[src/rtl/lives_led_indicator.sv]
// Wrong-hit tracker and LED bar driver: thermometer bar during play, a fixed
// number of full-bar flashes on the last allowed mistake, then steady game over.
module lives_led_indicator #(
    parameter int N_LED     = 4,
    parameter int MAX_WRONG = 3,
    parameter int CNT_W     = 3,
    parameter int BLINK_DIV = 25000000,
    parameter int BLINK_N   = 3
) (
    input  logic             clk,
    input  logic             rst,
    input  logic             restart,
    input  logic             wrong,
    output logic [CNT_W-1:0] wrong_time,
    output logic             game_over,
    output logic [N_LED-1:0] LED
);

    localparam int DIV_W  = (BLINK_DIV > 1) ? $clog2(BLINK_DIV) : 1;
    localparam int HALF_W = $clog2(2 * BLINK_N);

    localparam logic [CNT_W-1:0]  LAST_HIT = CNT_W'(MAX_WRONG - 1);
    localparam logic [CNT_W-1:0]  MAX_HIT  = CNT_W'(MAX_WRONG);
    localparam logic [CNT_W-1:0]  CNT_ONE  = CNT_W'(32'd1);
    localparam logic [DIV_W-1:0]  CYC_LAST = DIV_W'(BLINK_DIV - 1);
    localparam logic [DIV_W-1:0]  CYC_ONE  = DIV_W'(32'd1);
    localparam logic [HALF_W-1:0] HALF_LAST = HALF_W'(2 * BLINK_N - 1);
    localparam logic [HALF_W-1:0] HALF_ONE  = HALF_W'(32'd1);
    localparam logic [N_LED-1:0]  LED_ON    = {N_LED{1'b1}};
    localparam logic [N_LED-1:0]  LED_OFF   = {N_LED{1'b0}};

    typedef enum logic [1:0] {
        ST_PLAY  = 2'd0,
        ST_FLASH = 2'd1,
        ST_OVER  = 2'd2
    } state_t;

    state_t             state_r, state_s;
    logic [CNT_W-1:0]   wrong_time_r, wrong_time_s;
    logic               game_over_r, game_over_s;
    logic [N_LED-1:0]   led_r, led_s;
    logic [DIV_W-1:0]   cyc_r, cyc_s;
    logic [HALF_W-1:0]  half_r, half_s;

    // Bar with one lit LED per mistake; saturates to all-on past N_LED.
    function automatic logic [N_LED-1:0] thermo(input logic [CNT_W-1:0] cnt);
        logic [N_LED-1:0] bar;
        bar = LED_OFF;
        for (int i = 0; i < N_LED; i++) begin
            if (int'(cnt) > i) begin
                bar[i] = 1'b1;
            end else begin
                bar[i] = 1'b0;
            end
        end
        return bar;
    endfunction

    // State and output registers.
    always_ff @(posedge clk) begin
        if (rst) begin
            state_r      <= ST_PLAY;
            wrong_time_r <= {CNT_W{1'b0}};
            game_over_r  <= 1'b0;
            led_r        <= LED_OFF;
            cyc_r        <= {DIV_W{1'b0}};
            half_r       <= {HALF_W{1'b0}};
        end else begin
            state_r      <= state_s;
            wrong_time_r <= wrong_time_s;
            game_over_r  <= game_over_s;
            led_r        <= led_s;
            cyc_r        <= cyc_s;
            half_r       <= half_s;
        end
    end

    // Next-state and next-output logic; restart overrides any wrong pulse.
    always_comb begin
        state_s      = state_r;
        wrong_time_s = wrong_time_r;
        game_over_s  = game_over_r;
        led_s        = led_r;
        cyc_s        = cyc_r;
        half_s       = half_r;

        if (restart) begin
            state_s      = ST_PLAY;
            wrong_time_s = {CNT_W{1'b0}};
            game_over_s  = 1'b0;
            led_s        = LED_OFF;
            cyc_s        = {DIV_W{1'b0}};
            half_s       = {HALF_W{1'b0}};
        end else begin
            case (state_r)
                ST_PLAY: begin
                    if (wrong && (wrong_time_r == LAST_HIT)) begin
                        state_s      = ST_FLASH;
                        wrong_time_s = MAX_HIT;
                        game_over_s  = 1'b1;
                        led_s        = LED_ON;
                        cyc_s        = {DIV_W{1'b0}};
                        half_s       = {HALF_W{1'b0}};
                    end else if (wrong) begin
                        wrong_time_s = wrong_time_r + CNT_ONE;
                        led_s        = thermo(wrong_time_r + CNT_ONE);
                    end else begin
                        led_s = thermo(wrong_time_r);
                    end
                end
                ST_FLASH: begin
                    if (cyc_r != CYC_LAST) begin
                        cyc_s = cyc_r + CYC_ONE;
                    end else if (half_r == HALF_LAST) begin
                        state_s = ST_OVER;
                        cyc_s   = {DIV_W{1'b0}};
                        half_s  = {HALF_W{1'b0}};
                        led_s   = LED_ON;
                    end else begin
                        cyc_s  = {DIV_W{1'b0}};
                        half_s = half_r + HALF_ONE;
                        led_s  = ~led_r;
                    end
                end
                ST_OVER: begin
                    led_s       = LED_ON;
                    game_over_s = 1'b1;
                end
                default: begin
                    state_s      = ST_PLAY;
                    wrong_time_s = {CNT_W{1'b0}};
                    game_over_s  = 1'b0;
                    led_s        = LED_OFF;
                    cyc_s        = {DIV_W{1'b0}};
                    half_s       = {HALF_W{1'b0}};
                end
            endcase
        end
    end

    assign wrong_time = wrong_time_r;
    assign game_over  = game_over_r;
    assign LED        = led_r;

endmodule

[config.mk]
export PLATFORM = ihp-sg13g2
export DESIGN_NAME = lives_led_indicator
export DESIGN_NICKNAME = d
export VERILOG_FILES = /design/src/rtl/lives_led_indicator.sv
export SDC_FILE = /design/constraint.sdc
export NUM_CORES = 1
export LEC_CHECK = 0
export ABC_AREA = 1
export BUFFER_PORTS_ARGS = -buffer_cell sg13g2_buf_4
export CAP_MARGIN = 20
export CORE_UTILIZATION = 60
export CTS_CLUSTER_DIAMETER = 60
export DETAILED_ROUTE_END_ITERATION = 12
export GPL_TIMING_DRIVEN = 0
export PLACE_DENSITY = 0.81
export SYNTH_ARGS = -nofsm -noshare
export SYNTH_HDL_FRONTEND = slang
export SYNTH_SLANG_ARGS = --single-unit
[constraint.sdc]
create_clock -name clk -period 3.1 [get_ports clk]
set_input_delay 0.62 -clock clk [delete_from_list [all_inputs] [get_ports clk]]
set_output_delay 0.62 -clock clk [all_outputs]
set_load 0.005 [all_outputs]
[ihp-sg13g2_excerpts/config.mk]
# Some lines of ihp-sg13g2/config.mk
# A value set with ?= is a default, which the design's own settings replace.
export DONT_USE_CELLS += \
sg13g2_lgcp_1 \
sg13g2_sighold \
sg13g2_slgcp_1 \
sg13g2_dfrbp_2
export MIN_ROUTING_LAYER    ?= Metal2
export MAX_ROUTING_LAYER    ?= Metal5
[ihp-sg13g2_excerpts/tech.lef]
# Some lines of ihp-sg13g2/lef/sg13g2_tech.lef
LAYER Metal2
  TYPE ROUTING ;
  DIRECTION VERTICAL ;
  PITCH 0.48 ;
  WIDTH 0.20 ;
END Metal2
LAYER Metal3
  TYPE ROUTING ;
  DIRECTION HORIZONTAL ;
  PITCH 0.42 ;
  WIDTH 0.20 ;
END Metal3
LAYER Metal4
  TYPE ROUTING ;
  DIRECTION VERTICAL ;
  PITCH 0.48 ;
  WIDTH 0.20 ;
END Metal4
LAYER Metal5
  TYPE ROUTING ;
  DIRECTION HORIZONTAL ;
  PITCH 0.42 ;
  WIDTH 0.20 ;
END Metal5
# Some lines of ihp-sg13g2/lef/sg13g2_stdcell.lef
SITE CoreSite
  CLASS CORE ;
  SIZE 0.48 BY 3.78 ;
END CoreSite
[ihp-sg13g2_excerpts/setRC.tcl]
# Some lines of ihp-sg13g2/setRC.tcl
# kohm/um and pF/um, for estimates until the routed wires are extracted.
set_layer_rc -layer Metal2 -resistance 2.53519E-03 -capacitance 1.69121E-04
set_layer_rc -layer Metal3 -resistance 1.54329E-03 -capacitance 1.82832E-04
set_layer_rc -layer Metal4 -resistance 6.31424E-04 -capacitance 1.66454E-04
set_layer_rc -layer Metal5 -resistance 6.84051E-04 -capacitance 8.57431E-05
set_wire_rc -signal -resistance 2.07259E-03 -capacitance 1.73072E-04
set_wire_rc -clock -resistance 2.48603E-03 -capacitance 1.44812E-04
[ihp-sg13g2_excerpts/cells.lib]
/* An excerpt, not the whole library; the values are those that the flow read. Cells: for some kinds
   of gate, the type with the most instances after synthesis of the first run. Some cells of the
   worst setup path after layout of the first run are included. Delay tables are given for some arcs
   of that path, cut to the rows and columns near its slews and loads. Everything else is left out.
   */
/* ihp-sg13g2/lib/sg13g2_stdcell_typ_1p20V_25C.lib */
library (sg13g2_stdcell_typ_1p20V_25C) {
  delay_model : table_lookup;
  capacitive_load_unit (1,pf);
  leakage_power_unit : "1pW";
  time_unit : "1ns";
  voltage_unit : "1V";
  nom_temperature : 25;
  nom_voltage : 1.2;
  operating_conditions (sg13g2_stdcell_typ_1p20V_25C) {
    process : 1;
    temperature : 25;
    voltage : 1.2;
  }
  lu_table_template (TIMING_DELAY_7x7ds1) {
    variable_1 : input_net_transition;
    variable_2 : total_output_net_capacitance;
  }
  cell (sg13g2_a21oi_1) {
    area : 9.072;
    pin (Y) {
      direction : "output";
      function : "!((A1*A2)+B1)";
      timing () {
        related_pin : "A2";
        timing_sense : negative_unate;
        timing_type : combinational;
        cell_rise (TIMING_DELAY_7x7ds1) {
          index_1 ("0.0186, 0.0966, 0.174");
          index_2 ("0.001, 0.0234");
          values ( \
            "0.0549455, 0.186451", \
            "0.0831245, 0.219637", \
            "0.100136, 0.247476" \
          );
        }
      }
    }
    pin (A1) {
      direction : "input";
      capacitance : 0.00301392;
    }
    pin (A2) {
      direction : "input";
      capacitance : 0.00304949;
    }
    pin (B1) {
      direction : "input";
      capacitance : 0.00287829;
    }
  }
  cell (sg13g2_buf_1) {
    area : 7.2576;
    pin (X) {
      direction : "output";
      function : "A";
      timing () {
        related_pin : "A";
        timing_sense : positive_unate;
        timing_type : combinational;
        cell_rise (TIMING_DELAY_7x7ds1) {
          index_1 ("0.0186, 0.0966");
          index_2 ("0.001, 0.0234, 0.039, 0.0648, 0.108");
          values ( \
            "0.0497009, 0.115315, 0.158891, 0.230819, 0.350969", \
            "0.0829743, 0.149228, 0.192875, 0.26469, 0.385024" \
          );
        }
      }
    }
    pin (A) {
      direction : "input";
      capacitance : 0.00226339;
    }
  }
  cell (sg13g2_buf_4) {
    area : 14.5152;
    pin (X) {
      direction : "output";
      function : "A";
      timing () {
        related_pin : "A";
        timing_sense : positive_unate;
        timing_type : combinational;
        cell_fall (TIMING_DELAY_7x7ds1) {
          index_1 ("0.0186, 0.0966, 0.174");
          index_2 ("0.001, 0.0936");
          values ( \
            "0.0624446, 0.126646", \
            "0.0998451, 0.165055", \
            "0.124525, 0.191821" \
          );
        }
      }
    }
    pin (A) {
      direction : "input";
      capacitance : 0.00370215;
    }
  }
  cell (sg13g2_dfrbpq_1) {
    area : 48.9888;
    cell_leakage_power : 510.516;
    pin (Q) {
      direction : "output";
      function : "IQ";
    }
    pin (CLK) {
      direction : "input";
      capacitance : 0.00276968;
    }
    pin (D) {
      direction : "input";
      capacitance : 0.00141962;
    }
    pin (RESET_B) {
      direction : "input";
      capacitance : 0.00508666;
    }
    ff (IQ,IQN) {
      clear : "RESET_B'";
      clocked_on : "CLK";
      next_state : "D";
    }
  }
  cell (sg13g2_inv_1) {
    area : 5.4432;
    cell_leakage_power : 63.0032;
    pin (Y) {
      direction : "output";
      function : "!(A)";
      timing () {
        related_pin : "A";
        timing_sense : negative_unate;
        timing_type : combinational;
        cell_rise (TIMING_DELAY_7x7ds1) {
          index_1 ("0.0186, 0.0966");
          index_2 ("0.001, 0.0234");
          values ( \
            "0.0205647, 0.0848969", \
            "0.0398334, 0.127379" \
          );
        }
      }
    }
    pin (A) {
      direction : "input";
      capacitance : 0.00286745;
    }
  }
  cell (sg13g2_nor2_1) {
    area : 7.2576;
    cell_leakage_power : 82.9235;
    pin (Y) {
      direction : "output";
      function : "!(A+B)";
    }
    pin (A) {
      direction : "input";
      capacitance : 0.00304068;
    }
    pin (B) {
      direction : "input";
      capacitance : 0.00291906;
    }
  }
  cell (sg13g2_nor2_2) {
    area : 10.8864;
    pin (Y) {
      direction : "output";
      function : "!(A+B)";
      timing () {
        related_pin : "B";
        timing_sense : negative_unate;
        timing_type : combinational;
        cell_fall (TIMING_DELAY_7x7ds1) {
          index_1 ("0.0966, 0.174");
          index_2 ("0.0234, 0.039, 0.0648");
          values ( \
            "0.0870498, 0.10944, 0.141944", \
            "0.112864, 0.141504, 0.180362" \
          );
        }
      }
    }
    pin (A) {
      direction : "input";
      capacitance : 0.00580332;
    }
    pin (B) {
      direction : "input";
      capacitance : 0.00560432;
    }
  }
  cell (sg13g2_nor4_1) {
    area : 10.8864;
    pin (Y) {
      direction : "output";
      function : "!(A+B+C+D)";
      timing () {
        related_pin : "C";
        timing_sense : negative_unate;
        timing_type : combinational;
        cell_rise (TIMING_DELAY_7x7ds1) {
          index_1 ("0.0966, 0.174");
          index_2 ("0.001, 0.0234");
          values ( \
            "0.121566, 0.390387", \
            "0.138547, 0.414868" \
          );
        }
      }
    }
    pin (A) {
      direction : "input";
      capacitance : 0.00298675;
    }
    pin (B) {
      direction : "input";
      capacitance : 0.003003;
    }
    pin (C) {
      direction : "input";
      capacitance : 0.00297233;
    }
    pin (D) {
      direction : "input";
      capacitance : 0.00283259;
    }
  }
  cell (sg13g2_o21ai_1) {
    area : 9.072;
    pin (Y) {
      direction : "output";
      function : "!((A1+A2)*B1)";
      timing () {
        related_pin : "A2";
        timing_sense : negative_unate;
        timing_type : combinational;
        cell_fall (TIMING_DELAY_7x7ds1) {
          index_1 ("0.0966, 0.174");
          index_2 ("0.001, 0.0234");
          values ( \
            "0.0625656, 0.168741", \
            "0.0752713, 0.197652" \
          );
        }
      }
    }
    pin (A1) {
      direction : "input";
      capacitance : 0.00337155;
    }
    pin (A2) {
      direction : "input";
      capacitance : 0.0033406;
    }
    pin (B1) {
      direction : "input";
      capacitance : 0.00320963;
    }
  }
}
# Use of the excerpt's cells after synthesis of the first run
[synth_cell_usage]
columns = ["cell_type", "count", "total_area_um2"]
rows = [
  ["inv_1", 45, 244.9],
  ["nor2_1", 41, 297.6],
  ["dfrbpq_1", 38, 1861.6],
  ["a21oi_1", 27, 244.9],
  ["o21ai_1", 16, 145.2],
  ["nor4_1", 6, 65.3],
  ["buf_1", 4, 29.0],
  ["nor2_2", 3, 32.7],
  ["types not in the excerpt (16)", 85, 789.2],
  ["total", 265, 3710.4],
]

# Cell delays on the worst setup path of the routed design of the first run
# Loads are pin plus wire capacitance. Wire resistance can move a delay away from a plain table lookup.
[layout_launch]
path_type = "input to register"
port_arrival_ns = 0.6200
[layout_path_arcs]
columns = ["cell_type", "pins", "edge_in_out", "wire_delay_in_ns", "input_transition_ns", "fanout", "load_pF", "cell_delay_ns"]
rows = [
  ["buf_4", "A -> X", "fall -> fall", 0.0000, 0.0001, 3, 0.0136, 0.0622],
  ["a21oi_1", "A2 -> Y", "fall -> rise", 0.0003, 0.0244, 3, 0.0155, 0.1421],
  ["nor2_2", "B -> Y", "rise -> fall", 0.0002, 0.1526, 5, 0.0263, 0.1105],
  ["inv_1", "A -> Y", "fall -> rise", 0.0004, 0.0880, 4, 0.0161, 0.0951],
  ["buf_1", "A -> X", "rise -> rise", 0.0001, 0.0836, 3, 0.0174, 0.1258],
  ["buf_1", "A -> X", "rise -> rise", 0.0003, 0.0794, 8, 0.0395, 0.1866],
  ["o21ai_1", "A2 -> Y", "rise -> fall", 0.0000, 0.1661, 1, 0.0025, 0.0820],
  ["buf_1", "A -> X", "fall -> fall", 0.0000, 0.0577, 2, 0.0070, 0.0841],
  ["buf_1", "A -> X", "fall -> fall", 0.0000, 0.0318, 8, 0.0354, 0.1399],
  ["nor4_1", "C -> Y", "fall -> rise", 0.0011, 0.1149, 1, 0.0042, 0.1647],
]
[layout_path_end]
t_arrival_ns = 1.8153
required_ns = 3.1711
setup_slack_ns = 1.3558

==> results of run 1 <==
[layer usage]
layer,vias to the layer above,global-route usage,routed length (um)
Metal4,0,0,199
Metal3,58,0.1019,2334
Metal1,990,-,-
Metal2,783,0.1834,3048
Metal5,-,0,0
[final timing paths]
kind / startpoint / end / slack, ns / cells after the start
worst max-delay path: wrong / cyc_r[9]$_SDFFE_PP0P_ / 1.36 / 10
worst min-delay path: half_r[2]$_SDFFE_PP0P_ / half_r[2]$_SDFFE_PP0P_ / 0.29 / 2
worst max register to register: wrong_time[1]$_SDFFE_PP0P_ / cyc_r[9]$_SDFFE_PP0P_ / 1.43 / 11
worst min register to register: half_r[2]$_SDFFE_PP0P_ / half_r[2]$_SDFFE_PP0P_ / 0.29 / 2
[layout make-up]
class                      instances  area share
sequential                        38      0.4305
multi-input combinational        177      0.3626
tie                               38     0.06379
inverter                          45     0.05665
timing repair buffer              17     0.04700
clock buffer                       9     0.03021
buffer                             4    0.006714
clock inverter                     2    0.002518
[kinds of logic after synthesis]
| kind of cell | share of synthesized area |
|---|---|
| other | 0.001956 |
| XOR/XNOR | 0.007824 |
| buffers and inverters | 0.07384 |
| AO/OA/AOI/OAI | 0.1149 |
| AND/OR/NAND/NOR | 0.2998 |
| flip-flops | 0.5017 |
[power groups by stage]
stage / Clock [uW] / Sequential, uW / Combinational, uW
finish: 212 / 668 / 32.6
global route: 237 / 667 / 37.0
CTS: 220 / 668 / 31.9
detailed placement: 0 / 676 / 31.8
global placement: 0 / 675 / 30.1
floorplan: 0 / 675 / 20.2
[registers in the layout, summed over array words and instances, names as in the netlist]
name,flops
LED,4
game_over,1
half_r,3
cyc_r,25
wrong_time,3
state_r,2
[through the flow]
stage | power, uW | worst slack (ns)
global placement | 705.6 | 1.277
detailed placement | 707.3 | 1.131
floorplan | 695.3 | 1.605
CTS | 919.1 | 1.362
finish | 912.3 | 1.356
global route | 941.2 | 1.221
[cells in the mapped netlist]
master and number:
buf_1 4, nor3_1 21, nor2b_1 5, nand3b_1 1, a21oi_1 27, tiehi 1, nand3_1 9, nor4_1 6
nand2b_1 3, and3_1 1, xnor2_1 1, nor3_2 4, and2_1 3, o21ai_1 16, a221oi_1 1, xor2_1 1
nand2_2 1, nor2_1 41, inv_1 45, nor2_2 3, dfrbpq_1 38, nand2_1 26, a22oi_1 2, nand4_1 5
[critical path, stage by stage]
cell     delay [ns]
buf_4          0.06
a21oi_1        0.14
nor2_2         0.11
inv_1          0.10
buf_1          0.13
buf_1          0.19
o21ai_1        0.08
buf_1          0.08
buf_1          0.14
nor4_1         0.16
==> reports/results.ini, run 1 <==
[clock_network]
cts-resized-gates = 0
clock_latency_ns = 0.22
cts_setup_buffers = 0
cts_sinks = 38
clk_pin_slew_worst_paths_ns = 0.04
cts_buffers = 9
cts_tree = built
hold_buffers = 0
htreeDepth = 3
cts_root_buffer = buf_4
cts.path.max_buffers = 2

[final_layout]
fin_cells = 330
fill_cells = 295
layout_common_cells = 47 x inv_1, 41 x nor2_1, 38 x dfrbpq_1, 38 x tiehi, 27 x a21oi_1
layout_commonest_cell = inv_1
register_area_mm2 = 0.001862
fin_area_mm2 = 0.004324
multi_input_area_mm2 = 0.001568
final_nets = 334
area_delta_synth_final_pct = 16.53
drive_gt1_frac = 0.08485
n_antenna_cell = 0
finalCoreUtilization = 0.7310

[drt]
via_per_inst = 5.548
wirelength_um = 5583
ant_nets = 0
first_iter_violations = 145
remaining_drc_errors = 0
dr.pass1.iters = 4
routedWlPerCell_um = 16.92
routed-via-count = 1831

[global_routing]
grt.overflow.total = 0
grt_pass1_vias = 1770
antenna_found_initial = 0
grt_usage = 0.06888
grt_max_degree = 9
grt_pass1_wl_um = 9777

[placement]
dpl.hpwl_um = 4480
dp.cells = 319
portBuffers = 11
gp_congestion = 0.4355
dpl_cell_area_mm2 = 0.004182

[pwr]
p_clk_frac = 0.232
p_comb_frac = 0.036
p_leak_uw = 0.1139
switching_power_uw = 127.4
powerDensity_mw_per_mm2 = 211.0
vdd_drop_max_mv = 1.351
p_sw_frac = 0.1396
p_int_uw = 784.8
power_frac_seq = 0.732

[setup_path]
critPathKind = in2reg
end_kind = flip-flop
cp.required_ns = 3.17
cp_max_fo = 8
crit_arrival_ns = 1.82
start_kind = input port

[timing]
rsz0062_at_grt = false
drv_slew = 0
fin_crit_sh = 0.5626
finClkSkew_ns = 0.003333
holdWs_ns = 0.2873
setup-violations-final = 0
fmax_mhz = 573.3
tightest_slew_ns = 0.2056
setup_tns_ns = 0
drv_fanout = 0
period_needed_ns = 1.744
finalHoldViolations = 0
slew_headroom = 0.9180

[die]
die_h_um = 113.6
die_w_um = 113.6
ios = 12
core_area_mm2 = 0.005915
num_tap_cells = 0
core.rowCount = 20
initial_utilization = 0.6273
die-area_mm2 = 0.01291

[yosys]
seq_area_frac_synth = 0.5017
synth_top_area_share = 0.5017
netlist_instances = 265
postSynthAreaPerCell_um2 = 14.00
yosys-top-cells-area = dfrbpq_1 50%, nor2_1 8.0%, a21oi_1 6.6%
synth_seq_cells = 38
synth.distinct_cells = 24
netlist_area_mm2 = 0.003710
ys_warn_count = 1
synth_top_area_cell = dfrbpq_1

[worst_hold_path]
hold_path_class = reg2reg

[run]
drv_cap = 0

[outcome]
outcome = completed

(Power assumes the default switching activity.)
==> run 2, diff against run 1 <==
Settings changed: ABC_AREA 1 to 0, CORE_UTILIZATION 60 to 55, PLACE_DENSITY 0.81 to 0.77.
Clock period 3.1 ns to 1.4 ns, I/O delays scaled along.
==> reports/results.ini, run 2 <==
[global_routing]
grt.overflow.total = 0  ; unchanged
grt_pass1_wl_um = 14100  ; +44%
grt_pass1_vias = 2394  ; +35%
grt_usage = 0.07976  ; +0.01088
grt_max_degree = 9  ; unchanged
antenna_found_initial = 0  ; unchanged

[setup_path]
max_stage_delay_ns = 0.21  ; +0.02 ns
start_kind = flip-flop
path_delay_family = simple AND/OR/NAND/NOR gates
cp_cell_sequence = nand3_1, buf_1, nor3_2, nand4_1, buf_1, buf_1, or3_1, a221oi_1
cp.required_ns = 1.47  ; -1.70 ns
critPathKind = reg2reg
end_kind = flip-flop
cp_max_fo = 4  ; -4
r2r_start = cyc_r[0]$_SDFFE_PP0P_
crit_arrival_ns = 1.42  ; -0.40 ns
critPathSlowestCell = dfrbpq_2
rr_worst_depth = 8  ; -3
reg2reg_to = cyc_r[18]$_SDFFE_PP0P_
cpMostUsedCell = buf_1
worst-path-buf-inv = 3  ; -3
reg2reg_slack_ns = 0.05  ; -1.38 ns

[final_layout]
area_delta_synth_final_pct = 23.21
layout_commonest_cell = buf_1
fin_area_mm2 = 0.005298  ; +23%
final_nets = 390  ; +17%
layout_common_cells = 45 x buf_1, 38 x tiehi, 37 x o21ai_1, 25 x buf_4, 23 x dfrbpq_1
n_antenna_cell = 0  ; unchanged
finalCoreUtilization = 0.6938  ; -0.03723
largest-register = cyc_r
largest_register_ffs = 25  ; unchanged
drive_gt1_frac = 0.1632  ; +0.07836

[pwr]
p_leak_uw = 0.1725  ; +51%
powerDensity_mw_per_mm2 = 385.9  ; +83%
vdd_drop_max_mv = 5.682  ; +320%

[timing]
finalHoldViolations = 0  ; unchanged
period_needed_ns = 1.345
fmax_mhz = 743.5
slew_headroom = 0.8964  ; -0.02166
fin_crit_sh = 0.9608
drv_slew = 0  ; unchanged
tightest_slew_ns = 0.2599  ; +0.05430 ns
finClkSkew_ns = 0.007886  ; +0.004553 ns
drv_fanout = 0  ; unchanged
setup_tns_ns = 0  ; unchanged
setup-violations-final = 0  ; unchanged

[yosys]
synth.distinct_cells = 32  ; +33%
synth_top_area_cell = dfrbpq_1
synth_seq_cells = 38  ; unchanged
yosys-top-cells-area = dfrbpq_1 43%, o21ai_1 7.8%, a221oi_1 5.7%
seq_area_frac_synth = 0.4329  ; -0.06880
yosysMostFrequentCell = dfrbpq_1
postSynthAreaPerCell_um2 = 14.98  ; +7.0%
synth_top_area_share = 0.4329  ; -0.06880
ys_warn_count = 1  ; unchanged
netlist_instances = 287  ; +8.3%
synth_common_cells = 38 x dfrbpq_1, 37 x o21ai_1, 19 x nor2_1
netlist_area_mm2 = 0.004300  ; +16%
ys.flop_type = dfrbpq_1

[worst_hold_path]
hold_start = restart
hold_path_class = in2reg
min_delay_path_depth = 3  ; +1
hold_end = cyc_r[23]$_SDFFE_PP0P_

[clock_network]
cts.path.max_buffers = 2  ; unchanged
clk_pin_slew_worst_paths_ns = 0.05  ; about the same
cts_buffers = 9  ; unchanged
cts_tree = built
htreeDepth = 3  ; unchanged
cts_sinks = 38  ; unchanged
clock_latency_ns = 0.23  ; about the same
hold_buffers = 0  ; unchanged
cts_root_buffer = buf_4

[drt]
via_per_inst = 6.269  ; +13%
wl_metal3_um = 3641  ; +56%
wl_metal2_um = 4506  ; +48%
ant_nets = 0  ; unchanged
wirelength_um = 8762  ; +57%
routedWlPerCell_um = 22.70  ; +34%
dr.pass1.iters = 4  ; unchanged
routed.top_layer = Metal4
first_iter_violations = 176  ; +21%
remaining_drc_errors = 0  ; unchanged
wl_metal4_um = 614  ; +210%
routed-via-count = 2420  ; +32%

[die]
initial_utilization = 0.5631  ; -0.06422
die-area_mm2 = 0.01523  ; +18%
num_tap_cells = 0  ; unchanged
core.rowCount = 23  ; +15%
core_area_mm2 = 0.007637  ; +29%
die_w_um = 123.4  ; +8.6%
ios = 12  ; unchanged
die_h_um = 123.4  ; +8.6%

[placement]
portBuffers = 11  ; unchanged
dpl_cell_area_mm2 = 0.004859  ; +16%
dpl.hpwl_um = 6388  ; +43%
gp_congestion = 0.4726  ; +8.5%

[run]
drv_cap = 0  ; unchanged

[outcome]
outcome = completed

run 2: worst reg2reg max path: stages (launching register included):
cell      delay (ns)
dfrbpq_2        0.21
nand3_1         0.09
buf_1           0.11
nor3_2          0.14
nand4_1         0.17
buf_1           0.10
buf_1           0.07
or3_1           0.15
a221oi_1        0.16
run 2: final cells by class:
class | count | area (um2)
multi-input combinational | 211 | 2228
tie | 38 | 275.8
buffer | 21 | 174.2
clock buffer | 9 | 130.6
inverter | 15 | 81.65
timing repair buffer | 52 | 508.0
fill | 367 | 2339
clock inverter | 2 | 10.89
sequential | 38 | 1889
run 2: how the worst max path moves through the flow:
stage / start / to / slack (ns) / cells after the start
floorplan: cyc_r[0]$_SDFFE_PP0P_ / cyc_r[24]$_SDFFE_PP0P_ / 0.15 / 5
global placement: wrong / cyc_r[2]$_SDFFE_PP0P_ / -0.16 / 7
detailed placement: wrong / cyc_r[2]$_SDFFE_PP0P_ / -0.35 / 8
CTS: cyc_r[0]$_SDFFE_PP0P_ / cyc_r[21]$_SDFFE_PP0P_ / 0.01 / 10
global route: cyc_r[2]$_SDFFE_PP0P_ / cyc_r[21]$_SDFFE_PP0P_ / -0.02 / 8
finish: cyc_r[0]$_SDFFE_PP0P_ / cyc_r[18]$_SDFFE_PP0P_ / 0.05 / 8
run 2: routing by layer:
metal	global-route usage	vias to the layer above
Metal1	-	1232
Metal2	0.2026	1095
Metal3	0.1253	93
Metal4	0.001232	0
Metal5	0	-
run 2: through the flow:
step	std cells	setup slack, ns	power [uW]	hold WS [ns]
6_report	386	0.05493	2044	0.2820
5_1_grt	386	-0.02478	2111	0.2690
4_1_cts	372	0.01144	2050	0.2710
3_5_place_dp	353	-0.3486	1551	0.3083
3_3_place_gp	335	-0.1611	1546	0.3047
2_1_floorplan	324	0.1521	1526	0.2891
run 2: power by group:
part / internal [uW] / switching [uW]
Clock: 240 / 267
Combinational: 21.1 / 42.9
Sequential: 1470 / 2.01
run 2: logic make-up (layout without fill, tap and decap cells):
kind of cell,Yosys count,in the layout,share of synthesized area
and+or+nand+nor,128,128,0.2924
AOI/OAI and AO/OA,75,75,0.1844
DFF,38,38,0.4329
buffers and inverters,37,99,0.05907
xor gates and xnor gates,5,5,0.01688
muxes,3,3,0.01266
other,1,38,0.001688
run 2: timing repair:
item,4_1_cts,5_1_grt
gates resized for setup,15,26
setup endpoints to repair,29,24
setup buffers,8,16
pin swaps,5,14
==> run 3, diff against run 2 <==
Settings changed: CORE_UTILIZATION 55 to 60, PLACE_DENSITY 0.77 to 0.8.
Clock period 1.4 ns to 1.3 ns, I/O delays scaled along.
==> reports/results.ini, run 3 (synthesis gave the netlist of run 2 again) <==
[outcome]
outcome = finished, violations left
violations = negative setup slack

[pwr]
p_leak_uw = 0.1198  ; -31%
p_sw_frac = 0.1442  ; -0.008520
powerDensity_mw_per_mm2 = 388.8  ; +0.76%
p_clk_frac = 0.239  ; -0.009
power_frac_seq = 0.728  ; +0.008
switching_power_uw = 314.6  ; +0.78%
vdd_drop_max_mv = 2.991  ; -47%
p_int_uw = 1867  ; +7.8%
power_uw = 2182  ; +6.7%
p_comb_frac = 0.033  ; +0.002

[final_layout]
fin_cells = 410  ; +6.2%
n_antenna_cell = 0  ; unchanged
largest-register = cyc_r
largest_register_ffs = 25  ; unchanged
drive_gt1_frac = 0.1976  ; +0.03435
fill_cells = 283  ; -23%
layout_common_cells = 60 x buf_1, 38 x tiehi, 37 x o21ai_1, 27 x buf_4, 21 x dfrbpq_1
area_delta_synth_final_pct = 30.51
layout_commonest_cell = buf_1
final_nets = 414  ; +6.2%
finalCoreUtilization = 0.8034  ; +0.1096

[drt]
routed-via-count = 2663  ; +10%
first_iter_violations = 271  ; +54%
wirelength_um = 9727  ; +11%
wl_metal4_um = 906  ; +48%
wl_metal2_um = 4963  ; +10%
routedWlPerCell_um = 23.72  ; +4.5%
remaining_drc_errors = 0  ; unchanged
dr.pass1.iters = 5  ; +1
via_per_inst = 6.495  ; +3.6%
ant_nets = 0  ; unchanged
routed.top_layer = Metal5
wl_metal3_um = 3778  ; +3.8%

[setup_path]
critPathKind = reg2reg
crit_arrival_ns = 1.46  ; +0.04 ns
start_kind = flip-flop
end_kind = flip-flop
r2r_start = cyc_r[3]$_SDFFE_PP0P_
reg2reg_slack_ns = -0.07  ; -0.12 ns
cp.required_ns = 1.39  ; -0.08 ns
reg2reg_to = cyc_r[16]$_SDFFE_PP0P_
rr_worst_depth = 12  ; +4
cp_max_fo = 8  ; +4

[clock_network]
clock_latency_ns = 0.22  ; about the same
cts_buffers = 9  ; unchanged
cts_root_buffer = buf_4
cts_sinks = 38  ; unchanged
cts.path.max_buffers = 2  ; unchanged
cts_tree = built
hold_buffers = 0  ; unchanged
htreeDepth = 3  ; unchanged
clk_pin_slew_worst_paths_ns = 0.04  ; about the same

[timing]
slew_headroom = 0.8907  ; -0.005648
setup_tns_ns = -0.5981  ; -0.5981 ns
finalHoldViolations = 0  ; unchanged
finalWorstSetupSlack_ns = -0.06519  ; -0.1201 ns
finClkSkew_ns = 0.002511  ; -0.005376 ns
setup-violations-final = 13  ; +13
tightest_slew_ns = 0.2740  ; +0.01416 ns
fin_crit_sh = 1.050  ; +0.08938
drv_fanout = 0  ; unchanged
period_needed_ns = 1.365  ; +0.02012 ns
rsz0062_at_grt = true
fmax_mhz = 732.5  ; -1.5%
drv_slew = 0  ; unchanged

[die]
initial_utilization = 0.6156  ; +0.05251
die_h_um = 119.7  ; -3.1%
num_tap_cells = 0  ; unchanged
core_area_mm2 = 0.006985  ; -8.5%
ios = 12  ; unchanged
die-area_mm2 = 0.01432  ; -6.0%
core.rowCount = 22  ; -4.3%
die_w_um = 119.7  ; -3.1%

[global_routing]
grt_max_degree = 9  ; unchanged
grt_pass1_wl_um = 15250  ; +8.2%
antenna_found_initial = 0  ; unchanged
grt.overflow.total = 0  ; unchanged
grt_usage = 0.09493  ; +0.01517
grt_pass1_vias = 2449  ; +2.3%

[placement]
gp_congestion = 0.4721  ; -0.11%
portBuffers = 11  ; unchanged
place_worst_setup_slack_ns = -0.4734  ; -0.1248 ns
dpl.hpwl_um = 6329  ; -0.91%
dp.cells = 353  ; unchanged

[run]
drv_cap = 0  ; unchanged

[worst_hold_path]
min_delay_path_depth = 3  ; unchanged
hold_path_class = in2reg
hold_start = restart
hold_end = cyc_r[23]$_SDFFE_PP0P_

run 3: stage by stage:
step | instance area [um2] | hold slack [ns]
3_5_place_dp | 4859 | 0.3158
5_1_grt | 5612 | 0.2546
4_1_cts | 5363 | 0.2482
2_1_floorplan | 4569 | 0.2891
6_report | 5612 | 0.2751
3_3_place_gp | 4728 | 0.3064
run 3: worst max-delay path by stage:
stage / start / end / slack (ns) / cells after the start
final: cyc_r[3]$_SDFFE_PP0P_ / cyc_r[16]$_SDFFE_PP0P_ / -0.07 / 12
after floorplan: cyc_r[0]$_SDFFE_PP0P_ / cyc_r[24]$_SDFFE_PP0P_ / 0.05 / 5
after global placement: wrong / cyc_r[2]$_SDFFE_PP0P_ / -0.23 / 7
after CTS: wrong_time[1]$_SDFFE_PP0P_ / cyc_r[24]$_SDFFE_PP0P_ / 0.002 / 8
after detailed placement: wrong / cyc_r[2]$_SDFFE_PP0P_ / -0.47 / 8
after global routing: cyc_r[3]$_SDFFE_PP0P_ / cyc_r[22]$_SDFFE_PP0P_ / -0.12 / 8
run 3: area by class of cell:
type | count | area [um2] | share of cell area
Multi-Input combinational cell | 211 | 2264 | 0.4035
Sequential cell | 38 | 1892 | 0.3372
Timing Repair Buffer | 78 | 780.2 | 0.1390
Tie cell | 38 | 275.8 | 0.04914
Buffer | 19 | 176.0 | 0.03136
Clock buffer | 9 | 130.6 | 0.02328
Inverter | 15 | 81.65 | 0.01455
Clock inverter | 2 | 10.89 | 0.001940
run 3: power by group through the flow:
stage	clock, uW	sequential (uW)	combinational, uW
floorplan	0	1600	39.1
global placement	0	1600	60.3
detailed placement	0	1600	65.7
CTS	540	1590	67.2
global route	581	1590	80.8
finish	522	1590	72.5
run 3: repair_timing:
item / 4_1_cts / 5_1_grt
setup buffers: 29 / 24
pin swaps: 11 / 26
endpoints found under the setup margin: 34 / 33
resized for setup: 41 / 26
run 3: worst max-delay path: stages (launching register included):
cell and delay, ns:
dfrbpq_2 0.20, nand3_1 0.09, buf_4 0.10, buf_2 0.08
buf_2 0.08, nor2_2 0.06, nand4_1 0.12, buf_2 0.12
buf_8 0.08, nand2_2 0.05, buf_8 0.08, buf_8 0.07
a221oi_1 0.08
run 3: routing by layer:
metal	GRT usage	vias to the layer above
Metal1	-	1287
Metal2	0.2582	1192
Metal3	0.1325	166
Metal4	0.005344	18
Metal5	0	-
